## config.mk

```make
export PLATFORM = asap7
export DESIGN_NAME = crossbar_rsp_mton
export DESIGN_NICKNAME = d
export VERILOG_FILES = /design/src/rtl/crossbar_pkg.sv /design/src/rtl/rsp_fifo2.sv /design/src/rtl/crossbar_rsp_mton.sv
export SDC_FILE = /design/constraint.sdc
export NUM_CORES = 1
export LEC_CHECK = 0
export BUFFER_PORTS_ARGS = -buffer_cell BUFx2_ASAP7_75t_R
export CAP_MARGIN = 20
export CORE_MARGIN = 2.5
export CORE_UTILIZATION = 64
export CORNER = BC
export CTS_BUF_LIST = BUFx4_ASAP7_75t_R BUFx8_ASAP7_75t_R
export DETAILED_ROUTE_END_ITERATION = 12
export HOLD_SLACK_MARGIN = 5.0
export PLACE_DENSITY_LB_ADDON = 0.3
export SLEW_MARGIN = 0
export SYNTH_ARGS = -nofsm -noshare
export SYNTH_HDL_FRONTEND = slang
export SYNTH_SLANG_ARGS = --single-unit
```

## constraint.sdc

```tcl
# times in ps, capacitances in fF
create_clock -name clk -period 662 [get_ports clk]
set_input_delay 0 -clock clk [delete_from_list [all_inputs] [get_ports clk]]
set_output_delay 0 -clock clk [all_outputs]
set_load 5 [all_outputs]
```

## src/rtl/crossbar_pkg.sv

```systemverilog
// crossbar_pkg: constants and helpers shared by the crossbar request and
// response paths.
//   N_SRC / N_DST : number of initiators / targets
//   ID_W          : width of the initiator id carried with each response
//   ID_ILLEGAL    : the one id value that names no initiator
//   RSP_PLD_W     : default response payload width, sizes rsp_t
//   rr_pick       : two-way round-robin pick between the targets
package crossbar_pkg;

  localparam int N_SRC = 32'd3;
  localparam int N_DST = 32'd2;
  localparam int ID_W = 32'd2;
  localparam logic [ID_W-1:0] ID_ILLEGAL = 2'd3;
  localparam int RSP_PLD_W = 32'd4;

  typedef struct packed {
    logic [RSP_PLD_W-1:0] pld;
  } rsp_t;

  // With a single requester it wins outright; with both, rr names the winner.
  function automatic logic [N_DST-1:0] rr_pick(input logic [N_DST-1:0] req,
                                               input logic rr);
    logic [N_DST-1:0] gnt;
    case (req)
      2'b11:   gnt = rr ? 2'b10 : 2'b01;
      default: gnt = req;
    endcase
    return gnt;
  endfunction

endpackage

```

## src/rtl/rsp_fifo2.sv

```systemverilog
// rsp_fifo2: 2-entry valid/ready FIFO with a registered output side.
//   clk, rst          : clock, asynchronous active-high reset
//   push_vld/pld/rdy  : write side; push_rdy is low while full
//   pop_vld/pld/rdy   : read side; pop_vld is a flop, pop_pld is the head entry
// Fullness is taken from the start-of-cycle count, so a pop in the same cycle
// does not free a slot for a push.
module rsp_fifo2 #(
  parameter int PLD_W = 32'd4
) (
  input  logic             clk,
  input  logic             rst,
  input  logic             push_vld,
  input  logic [PLD_W-1:0] push_pld,
  output logic             push_rdy,
  output logic             pop_vld,
  output logic [PLD_W-1:0] pop_pld,
  input  logic             pop_rdy
);

  logic [PLD_W-1:0] mem_r [2];
  logic             wptr_r;
  logic             rptr_r;
  logic [1:0]       cnt_r;
  logic             vld_r;
  logic             push_s;
  logic             pop_s;
  logic [1:0]       cnt_nxt_s;

  assign push_rdy = (cnt_r != 2'd2);
  assign push_s   = push_vld & push_rdy;
  assign pop_s    = vld_r & pop_rdy;
  assign pop_vld  = vld_r;
  assign pop_pld  = mem_r[rptr_r];

  // Occupancy after this cycle's push/pop; push+pop leaves the count unchanged.
  always_comb begin
    cnt_nxt_s = cnt_r;
    case ({push_s, pop_s})
      2'b10:   cnt_nxt_s = cnt_r + 2'd1;
      2'b01:   cnt_nxt_s = cnt_r - 2'd1;
      default: cnt_nxt_s = cnt_r;
    endcase
  end

  // Storage, 1-bit wrapping pointers, occupancy and the registered valid.
  always_ff @(posedge clk or posedge rst) begin
    if (rst) begin
      mem_r[0] <= {PLD_W{1'b0}};
      mem_r[1] <= {PLD_W{1'b0}};
      wptr_r   <= 1'b0;
      rptr_r   <= 1'b0;
      cnt_r    <= 2'd0;
      vld_r    <= 1'b0;
    end else begin
      if (push_s) begin
        mem_r[wptr_r] <= push_pld;
        wptr_r        <= ~wptr_r;
      end
      if (pop_s) begin
        rptr_r <= ~rptr_r;
      end
      cnt_r <= cnt_nxt_s;
      vld_r <= (cnt_nxt_s != 2'd0);
    end
  end

endmodule

```

## src/rtl/crossbar_rsp_mton.sv

```systemverilog
// crossbar_rsp_mton: response return path, 2 targets -> 3 initiators.
//   clk, rst                    : clock, asynchronous active-high reset
//   vld/pld/id_dst0..1, rdy_dst : target responses; id selects the initiator
//   vld/pld_src0..2, rdy_src    : registered initiator outputs (2-entry buffers)
//   err_id                      : sticky, an id-3 response was dropped
//   err_cnt                     : saturating count of dropped responses
module crossbar_rsp_mton
  import crossbar_pkg::*;
#(
  parameter int PLD_W     = RSP_PLD_W,
  parameter int ERR_CNT_W = 32'd8
) (
  input  logic                 clk,
  input  logic                 rst,
  input  logic                 vld_dst0,
  input  logic                 vld_dst1,
  input  logic [PLD_W-1:0]     pld_dst0,
  input  logic [PLD_W-1:0]     pld_dst1,
  input  logic [1:0]           id_dst0,
  input  logic [1:0]           id_dst1,
  output logic                 rdy_dst0,
  output logic                 rdy_dst1,
  output logic                 vld_src0,
  output logic                 vld_src1,
  output logic                 vld_src2,
  output logic [PLD_W-1:0]     pld_src0,
  output logic [PLD_W-1:0]     pld_src1,
  output logic [PLD_W-1:0]     pld_src2,
  input  logic                 rdy_src0,
  input  logic                 rdy_src1,
  input  logic                 rdy_src2,
  output logic                 err_id,
  output logic [ERR_CNT_W-1:0] err_cnt
);

  logic [N_DST-1:0] vld_s;
  logic [ID_W-1:0]  id_s      [N_DST];
  logic [PLD_W-1:0] pld_s     [N_DST];
  logic [N_DST-1:0] req_s     [N_SRC];
  logic [N_DST-1:0] gnt_s     [N_SRC];
  logic [N_SRC-1:0] fifo_rdy_s;
  logic [N_SRC-1:0] push_vld_s;
  logic [PLD_W-1:0] push_pld_s[N_SRC];
  logic [N_SRC-1:0] src_vld_s;
  logic [PLD_W-1:0] src_pld_s [N_SRC];
  logic [N_SRC-1:0] src_rdy_s;
  logic [N_DST-1:0] illegal_s;
  logic [N_DST-1:0] drop_s;
  logic [N_DST-1:0] dst_rdy_s;
  logic [1:0]       drop_inc_s;
  logic [ERR_CNT_W:0] err_sum_s;
  logic [N_SRC-1:0] rr_r;
  logic             err_id_r;
  logic [ERR_CNT_W-1:0] err_cnt_r;

  assign vld_s     = {vld_dst1, vld_dst0};
  assign id_s[0]   = id_dst0;
  assign id_s[1]   = id_dst1;
  assign pld_s[0]  = pld_dst0;
  assign pld_s[1]  = pld_dst1;
  assign src_rdy_s = {rdy_src2, rdy_src1, rdy_src0};

  // Per-initiator id decode and round-robin; no grant into a full buffer.
  always_comb begin
    for (int i = 0; i < N_SRC; i++) begin
      for (int j = 0; j < N_DST; j++) begin
        req_s[i][j] = vld_s[j] & (id_s[j] == ID_W'(i));
      end
      if (!rst && fifo_rdy_s[i]) begin
        gnt_s[i] = rr_pick(req_s[i], rr_r[i]);
      end else begin
        gnt_s[i] = {N_DST{1'b0}};
      end
      push_vld_s[i] = |gnt_s[i];
      push_pld_s[i] = gnt_s[i][1] ? pld_s[1] : pld_s[0];
    end
  end

  // Target-side ready: granted somewhere, or an illegal id that is swallowed.
  always_comb begin
    for (int j = 0; j < N_DST; j++) begin
      illegal_s[j] = (id_s[j] == ID_ILLEGAL);
      dst_rdy_s[j] = !rst & (gnt_s[0][j] | gnt_s[1][j] | gnt_s[2][j] | illegal_s[j]);
      drop_s[j]    = !rst & vld_s[j] & illegal_s[j];
    end
  end

  assign rdy_dst0   = dst_rdy_s[0];
  assign rdy_dst1   = dst_rdy_s[1];
  assign drop_inc_s = {1'b0, drop_s[0]} + {1'b0, drop_s[1]};
  // One spare bit catches the wrap so the counter can saturate.
  assign err_sum_s  = {1'b0, err_cnt_r} + {{(ERR_CNT_W-1){1'b0}}, drop_inc_s};

  // Round-robin pointers: the loser of the last accepted grant goes first next.
  always_ff @(posedge clk or posedge rst) begin
    if (rst) begin
      rr_r <= {N_SRC{1'b0}};
    end else begin
      for (int i = 0; i < N_SRC; i++) begin
        if (push_vld_s[i]) begin
          rr_r[i] <= gnt_s[i][0];
        end
      end
    end
  end

  // Sticky illegal-id flag and saturating drop counter.
  always_ff @(posedge clk or posedge rst) begin
    if (rst) begin
      err_id_r  <= 1'b0;
      err_cnt_r <= {ERR_CNT_W{1'b0}};
    end else begin
      if (|drop_s) begin
        err_id_r <= 1'b1;
      end
      if (err_sum_s[ERR_CNT_W]) begin
        err_cnt_r <= {ERR_CNT_W{1'b1}};
      end else begin
        err_cnt_r <= err_sum_s[ERR_CNT_W-1:0];
      end
    end
  end

  assign err_id  = err_id_r;
  assign err_cnt = err_cnt_r;

  for (genvar i = 0; i < N_SRC; i++) begin : g_buf
    rsp_fifo2 #(.PLD_W(PLD_W)) u_buf (
      .clk      (clk),
      .rst      (rst),
      .push_vld (push_vld_s[i]),
      .push_pld (push_pld_s[i]),
      .push_rdy (fifo_rdy_s[i]),
      .pop_vld  (src_vld_s[i]),
      .pop_pld  (src_pld_s[i]),
      .pop_rdy  (src_rdy_s[i])
    );
  end

  assign vld_src0 = src_vld_s[0];
  assign vld_src1 = src_vld_s[1];
  assign vld_src2 = src_vld_s[2];
  assign pld_src0 = src_pld_s[0];
  assign pld_src1 = src_pld_s[1];
  assign pld_src2 = src_pld_s[2];

endmodule

```

## asap7_excerpts/config.mk

```make
# From asap7/config.mk (excerpt)
# The design's config.mk overrides what is set with ?=.
export DONT_USE_CELLS          = *x1p*_ASAP7* *xp*_ASAP7*
export DONT_USE_CELLS          += SDF* ICG*
export MIN_ROUTING_LAYER       ?= M2
export MIN_CLK_ROUTING_LAYER   ?= M4
export MAX_ROUTING_LAYER       ?= M7
```

## asap7_excerpts/tech.lef

```lef
# From asap7/lef/asap7_tech_1x_201209.lef (excerpt)
LAYER M2
  TYPE ROUTING ;
  DIRECTION HORIZONTAL ;
  WIDTH 0.018 ;
  PITCH 0.045 0.036 ;
END M2
LAYER M3
  TYPE ROUTING ;
  DIRECTION VERTICAL ;
  PITCH 0.036 ;
  WIDTH 0.018 ;
END M3
LAYER M4
  TYPE ROUTING ;
  DIRECTION HORIZONTAL ;
  PITCH 0.048 ;
  WIDTH 0.024 ;
END M4
LAYER M5
  TYPE ROUTING ;
  DIRECTION VERTICAL ;
  PITCH 0.048 ;
  WIDTH 0.024 ;
END M5
LAYER M6
  TYPE ROUTING ;
  DIRECTION HORIZONTAL ;
  PITCH 0.064 ;
  WIDTH 0.032 ;
END M6
LAYER M7
  TYPE ROUTING ;
  DIRECTION VERTICAL ;
  PITCH 0.064 ;
  WIDTH 0.032 ;
  TYPE ROUTING ;
  DIRECTION VERTICAL ;
END M7
# From asap7/lef/asap7sc7p5t_28_R_1x_220121a.lef (excerpt)
SITE asap7sc7p5t
  CLASS CORE ;
  SIZE 0.054 BY 0.270 ;
END asap7sc7p5t
```

## asap7_excerpts/setRC.tcl

```tcl
# From asap7/setRC.tcl (excerpt)
# Resistance in kohm and capacitance in fF, per um of wire. Final timing uses extracted values instead.
set_layer_rc -layer M2 -resistance 4.62311E-02 -capacitance 1.84542E-01
set_layer_rc -layer M3 -resistance 3.63251E-02 -capacitance 1.53955E-01
set_layer_rc -layer M4 -resistance 2.03083E-02 -capacitance 1.89434E-01
set_layer_rc -layer M5 -resistance 1.93005E-02 -capacitance 1.71593E-01
set_layer_rc -layer M6 -resistance 1.18619E-02 -capacitance 1.76146E-01
set_layer_rc -layer M7 -resistance 1.25311E-02 -capacitance 1.47030E-01
set_wire_rc -signal -resistance 3.23151E-02 -capacitance 1.73323E-01
set_wire_rc -clock -resistance 5.13971E-02 -capacitance 1.44549E-01
```

## asap7_excerpts/cells.lib

```liberty
/* An excerpt, not the whole library; the values are those that the flow read. It holds, for a
   selection of cell families, the type with the most instances after synthesis of the first run. It
   also covers part of the worst setup path after synthesis of the first run. Delay tables are given
   for some arcs of that path, cut to the rows and columns near its slews and loads. All files have
   the units and conditions of the first. Other cells, attributes and tables are omitted. */
/* asap7/lib/NLDM/asap7sc7p5t_INVBUF_RVT_FF_nldm_220122.lib.gz */
library (asap7sc7p5t_INVBUF_RVT_FF_nldm_211120) {
  delay_model : table_lookup;
  capacitive_load_unit (1,ff);
  leakage_power_unit : "1pW";
  time_unit : "1ps";
  voltage_unit : "1V";
  input_threshold_pct_fall : 50;
  input_threshold_pct_rise : 50;
  nom_temperature : 0;
  nom_voltage : 0.77;
  output_threshold_pct_fall : 50;
  output_threshold_pct_rise : 50;
  slew_lower_threshold_pct_fall : 10;
  slew_lower_threshold_pct_rise : 10;
  slew_upper_threshold_pct_fall : 90;
  slew_upper_threshold_pct_rise : 90;
  operating_conditions (PVT_0P77V_0C) {
    process : 1;
    temperature : 0;
    voltage : 0.77;
  }
  lu_table_template (delay_template_7x7_x1) {
    variable_1 : input_net_transition;
    variable_2 : total_output_net_capacitance;
  }
  cell (BUFx6f_ASAP7_75t_R) {
    area : 0.1458;
    pin (Y) {
      direction : output;
      function : "A";
      max_capacitance : 184.32;
      timing () {
        related_pin : "A";
        timing_sense : positive_unate;
        timing_type : combinational;
        cell_fall (delay_template_7x7_x1) {
          index_1 ("5, 10");
          index_2 ("2.88, 5.76, 11.52");
          values ( \
            "11.6621, 13.293, 16.0337", \
            "13.3651, 14.9841, 17.745" \
          );
        }
      }
    }
    pin (A) {
      direction : input;
      capacitance : 1.33316;
    }
  }
  cell (INVx1_ASAP7_75t_R) {
    area : 0.04374;
    leakage_power () {
      value : 32.6162;
    }
    pin (Y) {
      direction : output;
      function : "!A";
      max_capacitance : 46.08;
      timing () {
        related_pin : "A";
        timing_sense : negative_unate;
        timing_type : combinational;
        cell_rise (delay_template_7x7_x1) {
          index_1 ("5, 10, 20");
          index_2 ("1.44, 2.88, 5.76, 11.52, 23.04, 46.08");
          values ( \
            "7.10554, 10.9386, 18.4988, 33.611, 63.8098, 124.057", \
            "8.77241, 12.5882, 20.1878, 35.2695, 65.3812, 125.717", \
            "11.5546, 16.0743, 23.6779, 38.7117, 68.7532, 129.057" \
          );
        }
      }
    }
    pin (A) {
      direction : input;
      capacitance : 0.683716;
    }
  }
}
/* asap7/lib/NLDM/asap7sc7p5t_SIMPLE_RVT_FF_nldm_211120.lib.gz */
library (asap7sc7p5t_SIMPLE_RVT_FF_nldm_250407) {
  lu_table_template (delay_template_7x7) {
    variable_1 : input_net_transition;
    variable_2 : total_output_net_capacitance;
  }
  cell (AND3x1_ASAP7_75t_R) {
    area : 0.08748;
    pin (Y) {
      direction : output;
      function : "(A * B * C)";
      max_capacitance : 46.08;
      timing () {
        related_pin : "A";
        timing_sense : positive_unate;
        timing_type : combinational;
        cell_rise (delay_template_7x7) {
          index_1 ("160, 320");
          index_2 ("1.44, 2.88");
          values ( \
            "37.6854, 42.2992", \
            "47.5245, 52.4611" \
          );
        }
      }
    }
    pin (A) {
      direction : input;
      capacitance : 0.653322;
    }
    pin (B) {
      direction : input;
      capacitance : 0.612447;
    }
    pin (C) {
      direction : input;
      capacitance : 0.645417;
    }
  }
  cell (NAND2x1_ASAP7_75t_R) {
    area : 0.08748;
    cell_leakage_power : 73.0228;
    leakage_power () {
      value : 73.0228;
    }
    pin (Y) {
      direction : output;
      function : "(!A) + (!B)";
      max_capacitance : 46.08;
    }
    pin (A) {
      direction : input;
      capacitance : 1.07898;
    }
    pin (B) {
      direction : input;
      capacitance : 1.08055;
    }
  }
  cell (OR4x1_ASAP7_75t_R) {
    area : 0.10206;
    pin (Y) {
      direction : output;
      function : "(A) + (B) + (C) + (D)";
      max_capacitance : 46.08;
      timing () {
        related_pin : "D";
        timing_sense : positive_unate;
        timing_type : combinational;
        cell_fall (delay_template_7x7) {
          index_1 ("40, 80, 160");
          index_2 ("2.88, 5.76");
          values ( \
            "37.8695, 45.8455", \
            "41.473, 49.6212", \
            "47.7187, 56.1561" \
          );
        }
      }
    }
    pin (A) {
      direction : input;
      capacitance : 0.65693;
    }
    pin (B) {
      direction : input;
      capacitance : 0.613645;
    }
    pin (C) {
      direction : input;
      capacitance : 0.612334;
    }
    pin (D) {
      direction : input;
      capacitance : 0.630443;
    }
  }
}
/* asap7/lib/NLDM/asap7sc7p5t_SEQ_RVT_FF_nldm_220123.lib */
library (asap7sc7p5t_SEQ_RVT_FF_nldm_220123) {
  cell (DFFASRHQNx1_ASAP7_75t_R) {
    area : 0.37908;
    leakage_power () {
      value : 190.671;
    }
    pin (QN) {
      direction : output;
      function : "IQN";
      max_capacitance : 46.08;
    }
    pin (CLK) {
      direction : input;
      capacitance : 0.503152;
    }
    pin (D) {
      direction : input;
      capacitance : 0.623429;
    }
    pin (RESETN) {
      direction : input;
      capacitance : 0.802909;
    }
    pin (SETN) {
      direction : input;
      capacitance : 1.16446;
    }
    ff (IQN,IQNN) {
      clear : "!SETN";
      clocked_on : "CLK";
      next_state : "!D";
      preset : "!RESETN";
    }
  }
}
```

Cells and area after synthesis of the first run, for the excerpt's cell types:

Instances and area
* INVx1: number 53, total area 2.318 µm²
* DFFASRHQNx1: number 51, total area 19.333 µm²
* NAND2x1: number 40, total area 3.499 µm²
* OR4x1: number 10, total area 1.021 µm²
* AND3x1: number 7, total area 0.612 µm²
* BUFx6f: number 3, total area 0.437 µm²
* other types (29): number 164, total area 17.831 µm²
* all cells: number 328, total area 45.052 µm²

Cell delays on the worst setup path before layout of the first run:

Ideal clock, no wire load.

* path type: input-to-reg
* input arrival: 0.0 ps

Arc by arc
* BUFx6f: pins A->Y, edge in and out fall->fall, input slew 0.0 ps, output load 6.14 fF, cell delay 11.8 ps, arrival at the output 11.8 ps
* INVx1: pins A->Y, edge in and out fall->rise, input slew 8.6 ps, output load 43.50 fF, cell delay 118.5 ps, arrival at the output 130.3 ps
* AND3x1: pins A->Y, edge in and out rise->rise, input slew 258.5 ps, output load 2.84 fF, cell delay 48.4 ps, arrival at the output 178.7 ps
* FAx1: pins B->CON, edge in and out rise->fall, input slew 24.5 ps, output load 3.27 fF, cell delay 28.5 ps, arrival at the output 207.2 ps
* OR4x1: pins D->Y, edge in and out fall->fall, input slew 43.2 ps, output load 3.26 fF, cell delay 39.2 ps, arrival at the output 246.4 ps
* OR3x1: pins C->Y, edge in and out fall->fall, input slew 22.9 ps, output load 2.59 fF, cell delay 28.7 ps, arrival at the output 275.0 ps
* INVx1: pins A->Y, edge in and out fall->rise, input slew 17.9 ps, output load 1.93 fF, cell delay 12.5 ps, arrival at the output 287.5 ps
* AND3x1: pins C->Y, edge in and out rise->rise, input slew 15.9 ps, output load 1.88 fF, cell delay 22.5 ps, arrival at the output 310.0 ps
* AO21x1: pins B->Y, edge in and out rise->rise, input slew 16.5 ps, output load 0.62 fF, cell delay 12.9 ps, arrival at the output 322.9 ps

* arrival: 322.9 ps
* data required time: 647.3 ps
* setup slack: 324.3 ps

==> flow_summary.ini, run 1 <==
[synthesis]
synth_fa_ha_area_share_pct = 0.453
syn_inst = 328
yosys_warnings = 1
ys_async_sr_fraction_pct = 100
synthXorXnorAreaFrac_pct = 5.70
ys_seq_area_share_pct = 42.9
synth-simple-area-share_pct = 20.2
synth_compound_area_share_pct = 22.2
syn_avg_cell_area_um2 = 0.137
synth_ff_type = DFFASRHQNx1
netlist_area_um2 = 45.1
synth_comb_area_leader = compound AO/OA/AOI/OAI gates
synth_seq_cells = 51
synth_cell_type_count = 35

[die]
core_um2 = 67.4
io_pins = 45
fp-row-count = 30
initial_core_util_pct = 66.9
die_w_um = 13.4
die_h_um = 13.4
die_area_um2 = 179

[timing]
fin_skew_ps = 3.02
grt_setup_unrepaired = no
slew_violations = 0
fmax_ghz = 3.88
setup_violations = 0
worstMarginPinSlew_ps = 106
holdWs_ps = 6.99
fin_crit_ps = 258
post-route-period-util_pct = 39.0
setup_tns_ps = 0
max-slew-margin-rel_pct = 66.9
finalHoldViolations = 0

[clock_tree]
postCtsSetupBuffers = 0
cts-buffers-inserted = 5
cts_max_level = 2
cts_buffer_depth = 2
clk_latency_ps = 44
clkSinkCount = 51
root_buffer = BUFx4
cts_tree = done
cts.clk_slew.worst_paths_ps = 21

[cells_and_area]
n_antenna_cell = 0
syn_to_final_growth_pct = 21.9
layout-drive-gt1-share_pct = 38.0
final_nets = 480
design_area_um2 = 54.9

[worst_setup_path]
crit_slowest_cell = OR4x1
path_cells = INVx1 -> AO21x2 -> OR4x1 -> NAND2x1 -> OA21x2 -> BUFx2
path_delay_family = simple AND/OR/NAND/NOR gates
cp_num_buf_inv = 2
cp_data_arrival_time_ps = 258
cp_max_fo = 13
crit_type = reg -> out
cpPeakStageDelay_ps = 56
cp-start-kind = flip-flop
crit_path_end_kind = output port
crit_required_ps = 662

[power_and_ir_drop]
swShare_pct = 40.4
power.density_nw_per_um2 = 12200
pwr-share-seq_pct = 40.9
p_int_mw = 0.399
p_comb_share_pct = 50.0
irDropWorstVdd_uv = 2600
p_leak_nw = 28.1
p_sw_mw = 0.270
power.share.clock_pct = 9.1

[grt]
grt_pass1_wl_um = 1580
track_usage_pct = 6.58
grt_max_degree = 46
grt_pass1_vias = 3285
globalRouteOverflowTotal = 0

[drt]
drt_iter0_markers = 125
drt-m2-wl_um = 309
routed-wl-m3_um = 506
vias_per_cell = 6.70
drt-pass1-iter-count = 4
wl_m4_um = 109
finalWirelength_um = 970
antenna_left = 0
drc_errors = 0
dr_total_vias = 3491
wire_per_inst_um = 1.86

[job]
cap_viol_max_count = 0

[place]
port_buffers = 44
place.gp.congestion = 0.549
dp.final_hpwl_um = 699
detailed_place.area_um2 = 50.9

[outcome]
status = complete, no violations

[min_path]
hp-class = in -> reg
==> layout make-up <==
| class | count | area, um2 |
|---|---|---|
| Timing Repair Buffer | 90 | 6.58 |
| Fill cell | 310 | 12.5 |
| Clock inverter | 2 | 0.146 |
| Tie cell | 51 | 2.23 |
| Clock buffer | 6 | 0.612 |
| Sequential cell | 51 | 19.3 |
| Multi-Input combinational cell | 207 | 21.9 |
| Inverter | 54 | 2.38 |
| Tap cell | 60 | 1.75 |
==> placed cells by master, fill, tap and decap left out, types with 2 or more instances in the layout <==
cell,n
INVx2,2
AND5x1,2
BUFx4,6
OA211x2,8
AOI21x1,3
OR3x1,13
OA22x2,2
OAI21x1,4
NAND2x1,40
AND3x1,7
TIEHIx1,51
INVx1,53
AND2x2,6
BUFx2,89
OA21x2,39
AND4x1,9
DFFASRHQNx1,51
AO21x1,21
XNOR2x2,15
OR4x1,10
OR5x1,2
NOR2x1,4
AOI22x1,8
AO221x1,3
OR2x2,3
==> metal layers <==
| metal | track usage, % | up-vias | share of wire (%) |
|---|---|---|---|
| M5 | 2.03 | 0 | 4.5 |
| M4 | 2.16 | 33 | 11 |
| M7 | 0 | - | 0 |
| M3 | 14.1 | 261 | 52 |
| M2 | 13.4 | 1879 | 32 |
| M1 | - | 1318 | - |
| M6 | 0 | 0 | 0 |
==> registers in the layout, summed over array words and instances, names as in the netlist <==
name,cells
g_buf.u_buf.mem_r,24
err_cnt,8
g_buf.u_buf.cnt_r,6
g_buf.u_buf.pop_vld,3
g_buf.u_buf.rptr_r,3
g_buf.u_buf.wptr_r,3
rr_r,3
err_id,1
==> power by group through the flow <==
stage                     Clock (mW)  Combinational [mW]  Sequential [mW]
after floorplan                    0               0.289            0.253
after global placement             0               0.319            0.275
after detailed placement           0               0.323            0.276
after CTS                     0.0609               0.335            0.273
after global routing          0.0641               0.349            0.278
final                         0.0610               0.334            0.273
==> through the flow <==
stage | power [mW] | utilization [%] | std cells | setup WS [ps]
3_3_place_gp | 0.593 | 75.5 | 468 | 414
2_1_floorplan | 0.543 | - | 378 | 324
5_1_grt | 0.691 | 81.5 | 521 | 399
6_report | 0.669 | 81.5 | 521 | 404
4_1_cts | 0.668 | 81.2 | 518 | 409
3_5_place_dp | 0.599 | 75.5 | 468 | 409
==> worst register-to-register path, stage by stage, from the launching register on <==
cell and delay [ps]:
DFFASRHQNx1 54, INVx1 16, AO21x2 27, OR4x1 56, OA211x2 42, AOI22x1 10, BUFx2 16
==> timing repair <==
action,in CTS,in global routing
hold endpoints to repair,39,3
hold buffers,42,3
resized for setup,0,0
setup endpoints to repair,0,0
==> cells by family after synthesis <==
kind of cell	Yosys count
flops	51
xor+xnor	16
compound gates	92
buf+inv	69
fa+ha+maj	1
other cells	1
simple gates	98
==> synth_stat cells (3+ instances only) <==
cell	number	area share, %
NAND2x1	40	7.8
OR4x1	10	2.3
OR2x2	3	0.58
AND4x1	9	2.0
XNOR2x2	15	5.3
BUFx2	7	1.1
AOI21x1	3	0.78
AOI22x1	8	2.6
OAI21x1	4	1.0
AO221x1	3	0.97
NOR2x1	4	0.78
INVx1	53	5.1
OA21x2	39	8.8
AND2x2	6	1.2
AO21x1	21	4.1
AND3x1	7	1.4
OR3x1	13	2.5
BUFx3	4	0.78
BUFx6f	3	0.97
OA211x2	8	2.1
DFFASRHQNx1	51	43
==> final timing paths <==
| kind | start | to | slack, ps | depth (start not counted) |
|---|---|---|---|---|
| min reg2reg | g_buf[2].u_buf.mem_r[3]$_DFFE_PP0P_ | g_buf[2].u_buf.mem_r[3]$_DFFE_PP0P_ | 39 | 1 |
| max reg2reg | g_buf[2].u_buf.cnt_r[1]$_DFF_PP0_ | g_buf[2].u_buf.mem_r[0]$_DFFE_PP0P_ | 430 | 6 |
| min | pld_dst1[3] | g_buf[0].u_buf.mem_r[7]$_DFFE_PP0P_ | 7 | 5 |
| max in group asynchronous | rst | g_buf[0].u_buf.cnt_r[1]$_DFF_PP0_ | 597 | 5 |
| max | g_buf[2].u_buf.cnt_r[1]$_DFF_PP0_ | rdy_dst1 | 404 | 6 |
| min in group asynchronous | rst | err_cnt[1]$_DFF_PP0_ | 11 | 5 |
Note: power is estimated with default switching activity, not from simulation.
==> run 2: changes to the inputs <==
--- a/config.mk
+++ b/config.mk
@@ -8,7 +8,7 @@
 export BUFFER_PORTS_ARGS = -buffer_cell BUFx2_ASAP7_75t_R
 export CAP_MARGIN = 20
 export CORE_MARGIN = 2.5
-export CORE_UTILIZATION = 64
+export CORE_UTILIZATION = 54
 export CORNER = BC
 export CTS_BUF_LIST = BUFx4_ASAP7_75t_R BUFx8_ASAP7_75t_R
 export DETAILED_ROUTE_END_ITERATION = 12
==> constraint.sdc (replaced) <==
# times in ps, capacitances in fF
create_clock -name clk -period 220 [get_ports clk]
set_input_delay 0 -clock clk [delete_from_list [all_inputs] [get_ports clk]]
set_output_delay 0 -clock clk [all_outputs]
set_load 5 [all_outputs]
==> run 2 against run 1 <==
Die area up 11%. Critical path type unchanged. Clock power rose to 3.4 times the previous value. Power rose to 3.1 times the previous value. Worst setup slack worse by 400 ps. Utilization down 12 points. Critical endpoint is now rdy_dst0. Wire length down 3.7%. Clock skew up 0.81 ps. Via count down 2.7%.
==> flow_summary.ini, run 2 (synthesized netlist as in run 1, its figures left out) <==
[drt]
wire_per_inst_um = 1.73
drt_iter0_markers = 72
antenna_left = 0
finalWirelength_um = 934
dr_total_vias = 3397
vias_per_cell = 6.29
drc_errors = 0
drt-pass1-iter-count = 2

[grt]
grt_pass1_wl_um = 1530
use_m2_pct = 12.2
track_usage_pct = 5.76
grt_pass1_vias = 3236
grt.busiest_layer = M2
grt_max_degree = 34
grt_use_m4_pct = 2.09
globalRouteOverflowTotal = 0
grt_util_m3_pct = 12.2

[cells_and_area]
regMostFlops = g_buf.u_buf.mem_r
syn_to_final_growth_pct = 25.6
layout_commonest_cell = BUFx2
largest_reg_flops = 24
n_antenna_cell = 0
design_area_um2 = 56.6
final_cell_mix = BUFx2, INVx1, DFFASRHQNx1, TIEHIx1, NAND2x1
final_nets = 493
layout-drive-gt1-share_pct = 40.5

[worst_setup_path]
crit_required_ps = 220
cp_data_arrival_time_ps = 215
r2r_slack_ps = 12
cpPeakStageDelay_ps = 47
path_delay_family = compound AO/OA/AOI/OAI gates
cp_num_buf_inv = 2
cp-start-kind = flip-flop
crit_type = reg -> out
cp_max_fo = 6
path_cells = BUFx3 -> AOI21x1 -> AND5x1 -> AO21x1 -> OA21x2 -> BUFx2
crit_slowest_cell = DFFASRHQNx1
crit_path_end_kind = output port
setup.worst_path.start = g_buf[0].u_buf.cnt_r[0]$_DFF_PP0_
r2r-start = g_buf[2].u_buf.cnt_r[1]$_DFF_PP0_

[timing]
slew_violations = 0
fmax_ghz = 4.64
finalHoldViolations = 0
setup_tns_ps = 0
setup_violations = 0
fin_crit_ps = 215
finalWorstSetupSlack_ps = 4.63
fin_skew_ps = 3.83
max-slew-margin-rel_pct = 76.5
post-route-period-util_pct = 97.9
worstMarginPinSlew_ps = 75.1
grt_setup_unrepaired = no

[clock_tree]
clkSinkCount = 51
cts.clk_slew.worst_paths_ps = 22
clk_latency_ps = 44
root_buffer = BUFx4
cts_buffer_depth = 2
cts_tree = done
cts-buffers-inserted = 5
cts_max_level = 2

[power_and_ir_drop]
p_int_mw = 1.26
swShare_pct = 39.4
p_comb_share_pct = 51.8
p_leak_nw = 29.6
p_sw_mw = 0.816
power.density_nw_per_um2 = 36600
irDropWorstVdd_uv = 8470
power.share.clock_pct = 9.9
pwr-share-seq_pct = 38.4

[die]
io_pins = 45
die_w_um = 14.1
fp-row-count = 33
die_area_um2 = 200
die_h_um = 14.1
initial_core_util_pct = 55.7
core_um2 = 80.8

[min_path]
worstHoldStart = rdy_src2
hp-class = in -> reg

[place]
place.gp.congestion = 0.542
place_ws_ps = 14.8
port_buffers = 44
dp.final_hpwl_um = 691
detailed_place.area_um2 = 51.9

[outcome]
status = complete, no violations

[job]
cap_viol_max_count = 0
## run 2: changes by cell type in the layout (fill, tap and decap cells not counted), sizes merged
cell	previous run	this run
INV	56	55
BUF	96	110
## run 2: tightest hold or removal path, cell delays in order
cell	delay (ps)
BUFx2	11
BUFx2	12
AND2x2	20
XNOR2x2	21
## run 2: area by class of cell
| type | instances | area (um2) |
|---|---|---|
| clock inverters | 1 | 0.102 |
| multi-input cells | 207 | 21.9 |
| inverters | 54 | 2.57 |
| clock buffers | 7 | 0.787 |
| well taps | 66 | 1.92 |
| tie cells | 51 | 2.23 |
| flip-flops and latches | 51 | 19.3 |
| fillers | 447 | 24.3 |
| repair buffers | 103 | 7.71 |
## run 2: routing by layer
metal	part of all wire (%)	up-vias	wire length, um
M4	10	32	96
M7	0	-	0
M5	3.2	0	30
M3	51	190	476
M2	35	1831	331
M1	-	1344	-
M6	0	0	0
## run 2: through the flow
stage               total power [mW]  instances  hold WS [ps]  util [%]
floorplan                       1.63        378          7.73         -
global placement                1.81        482          8.29      64.2
detailed placement              1.83        482          8.28      64.2
CTS                             2.07        538          5.16      69.8
global route                    2.14        540          5.61      70.0
finish                          2.07        540          5.62      70.0
## run 2: path summary, 6_finish.rpt
path	to	cells past startpoint
max	rdy_dst0	6
min	g_buf[2].u_buf.rptr_r$_DFFE_PP0P_	4
max reg2reg	g_buf[2].u_buf.mem_r[7]$_DFFE_PP0P_	7
min reg2reg	g_buf[2].u_buf.mem_r[3]$_DFFE_PP0P_	1
max in group asynchronous	g_buf[1].u_buf.mem_r[0]$_DFFE_PP0P_	6
min in group asynchronous	rr_r[1]$_DFFE_PP0P_	6
## run 2: power groups by stage
stage	combinational (mW)	clock [mW]	sequential, mW
after floorplan	0.873	0	0.762
after global placement	1.00	0	0.812
after detailed placement	1.01	0	0.815
after CTS	1.06	0.205	0.799
after global routing	1.12	0.215	0.808
final	1.07	0.205	0.795
## run 2: timing repair
item	CTS	global route
endpoints found under the hold margin	85	0
pin swaps	2	0
setup endpoints to repair	2	2
hold buffers	45	0
gates resized for setup	1	1
setup buffers	3	2
==> run 3: changes to the inputs <==
--- a/config.mk
+++ b/config.mk
@@ -7,8 +7,10 @@
 export LEC_CHECK = 0
 export BUFFER_PORTS_ARGS = -buffer_cell BUFx2_ASAP7_75t_R
 export CAP_MARGIN = 20
+export CELL_PAD_IN_SITES_DETAIL_PLACEMENT = 1
+export CELL_PAD_IN_SITES_GLOBAL_PLACEMENT = 1
 export CORE_MARGIN = 2.5
-export CORE_UTILIZATION = 54
+export CORE_UTILIZATION = 43
 export CORNER = BC
 export CTS_BUF_LIST = BUFx4_ASAP7_75t_R BUFx8_ASAP7_75t_R
 export DETAILED_ROUTE_END_ITERATION = 12
==> run 3 against run 2 <==
Sequential cell count unchanged. Final cell count up 1.9%. Critical path depth up 3. Critical endpoint is now g_buf[2].u_buf.mem_r[7]$_DFFE_PP0P_. Largest cell class unchanged. Largest power group unchanged. Utilization down 14 points. Sequential power up 0.6%. Clock-buffer cell count down 1. Power about the same. Via count up 3.7%. Maximum frequency up 1.2%. Die area up 16%. Critical path type is now reg -> reg. Clock power down 9.8%.
==> flow_summary.ini, run 3 (synthesized netlist as in run 1, its figures left out) <==
[min_path]
hp-class = in -> async

[cells_and_area]
n_antenna_cell = 0
utilization_pct = 56.1
largest_reg_flops = 24
final_cell_mix = BUFx2, INVx1, DFFASRHQNx1, TIEHIx1, NAND2x1
regMostFlops = g_buf.u_buf.mem_r
final_nets = 495
layout-drive-gt1-share_pct = 40.8
syn_to_final_growth_pct = 26.2
final_cell_count_no_fill = 550
fillCellCount = 768
layout_commonest_cell = BUFx2
design_area_um2 = 56.9

[timing]
fin_crit_ps = 213
worstMarginPinSlew_ps = 95.8
max-slew-margin-rel_pct = 70.1
setup_tns_ps = 0
slew_violations = 0
fmax_ghz = 4.70
post-route-period-util_pct = 96.7
fin_skew_ps = 2.85
finalHoldViolations = 0
grt_setup_unrepaired = no
setup_violations = 0

[power_and_ir_drop]
irDropWorstVdd_uv = 11100
p_leak_nw = 29.7
power.density_nw_per_um2 = 36500
finalPower_mw = 2.07

[die]
initial_core_util_pct = 44.4
core_um2 = 101
die_w_um = 15.2
die_area_um2 = 232
io_pins = 45
fp-row-count = 37
die_h_um = 15.2

[clock_tree]
clk_latency_ps = 45
cts_tree = done
cts.clk_slew.worst_paths_ps = 21
root_buffer = BUFx4
cts-buffers-inserted = 5
cts_max_level = 2
clkSinkCount = 51
cts_buffer_depth = 2

[worst_setup_path]
cp_max_fo = 10
crit_path_end_kind = flip-flop
reg2reg_depth = 9
cp.depth = 9
crit_required_ps = 261
crit_slowest_cell = DFFASRHQNx1
cp_data_arrival_time_ps = 254
cp_num_buf_inv = 5
r2r_slack_ps = 7
r2r-start = g_buf[2].u_buf.cnt_r[1]$_DFF_PP0_
cp-start-kind = flip-flop
setup.worst_path.start = g_buf[2].u_buf.cnt_r[1]$_DFF_PP0_
path_delay_family = buffers and inverters
crit_end = g_buf[2].u_buf.mem_r[7]$_DFFE_PP0P_
crit_type = reg -> reg
r2r_end = g_buf[2].u_buf.mem_r[7]$_DFFE_PP0P_
cpPeakStageDelay_ps = 45
path_cells = INVx1 -> AO21x2 -> OR4x2 -> BUFx3 -> BUFx3 -> NAND2x1 -> BUFx2 -> AOI22x1 -> BUFx2

[job]
cap_viol_max_count = 0

[drt]
drt-pass1-iter-count = 4
antenna_left = 0
drt_iter0_markers = 50
drc_errors = 0
wire_per_inst_um = 1.95
vias_per_cell = 6.41
dr_total_vias = 3523
finalWirelength_um = 1070

[grt]
grt_pass1_vias = 3434
grt_max_degree = 34
grt_pass1_wl_um = 1720
track_usage_pct = 5.63
globalRouteOverflowTotal = 0

[place]
port_buffers = 44
detailed_place.area_um2 = 52.3
dp.final_hpwl_um = 798
dp.cells = 492
place.gp.congestion = 0.551

[outcome]
status = complete, no violations
-- run 3: cell types whose count changed in the layout (fill, tap and decap cells not counted) --
cell / previous run / this run
BUFx2: 89 / 88
INVx3: 0 / 2
INVx5: 1 / 0
BUFx3: 14 / 17
BUFx8: 1 / 0
-- run 3: report_power, final --
group / total, mW / internal, mW / switching, mW
logic: 1.09 / 0.560 / 0.527
registers: 0.800 / 0.614 / 0.186
clock network: 0.185 / 0.0706 / 0.115
-- run 3: through the flow --
| stage | hold WS, ps | setup WS (ps) |
|---|---|---|
| 5_1_grt | 5.72 | 0.246 |
| 4_1_cts | 5.52 | 1.06 |
| 3_5_place_dp | 26.4 | 10.4 |
| 6_report | 6.42 | 7.19 |
| 3_3_place_gp | 26.0 | 17.0 |
| 2_1_floorplan | 7.73 | 0.815 |
-- run 3: area by class of cell --
| class | instances | area, um2 | area share [%] |
|---|---|---|---|
| Clock buffer | 6 | 0.612 | 1.08 |
| Clock inverter | 2 | 0.146 | 0.256 |
| Tie cell | 51 | 2.23 | 3.92 |
| Timing Repair Buffer | 105 | 7.90 | 13.9 |
| Tap cell | 74 | 2.16 | 3.79 |
| Multi-Input combinational cell | 207 | 21.9 | 38.5 |
| Sequential cell | 51 | 19.3 | 34.0 |
| Inverter | 54 | 2.57 | 4.51 |
-- run 3: worst min path at each step --
stage	start	end	slack [ps]	cells past startpoint
5_1_grt	pld_dst1[0]	g_buf[0].u_buf.mem_r[0]$_DFFE_PP0P_	6	5
4_1_cts	pld_dst1[0]	g_buf[0].u_buf.mem_r[0]$_DFFE_PP0P_	6	5
6_report	rst	err_id$_DFFE_PP0P_	6	5
3_3_place_gp	pld_dst0[3]	g_buf[2].u_buf.mem_r[7]$_DFFE_PP0P_	26	3
3_5_place_dp	pld_dst0[3]	g_buf[2].u_buf.mem_r[7]$_DFFE_PP0P_	26	3
2_1_floorplan	id_dst0[0]	rr_r[2]$_DFFE_PP0P_	8	2
-- run 3: routing by layer --
| metal | global-route usage [%] | up-vias | wire length [um] |
|---|---|---|---|
| M2 | 11.7 | 1992 | 392 |
| M1 | - | 1348 | - |
| M5 | 1.23 | 0 | 30 |
| M7 | 0 | - | 0 |
| M6 | 0 | 0 | 0 |
| M3 | 12.4 | 150 | 572 |
| M4 | 1.77 | 33 | 75 |
-- run 3: repair_timing --
item                                    in CTS  in global routing
hold buffers                                44                  0
hold endpoints to repair                    84                  0
resized for setup                            2                  0
setup buffers                                3                  3
endpoints found under the setup margin       2                  2
pin swaps                                    2                  1
-- run 3: worst register-to-register path, stage delays in order (launching register included) --
cell	delay, ps
DFFASRHQNx1	45
INVx1	13
AO21x2	26
OR4x2	36
BUFx3	21
BUFx3	19
NAND2x1	8
BUFx2	16
AOI22x1	9
BUFx2	17
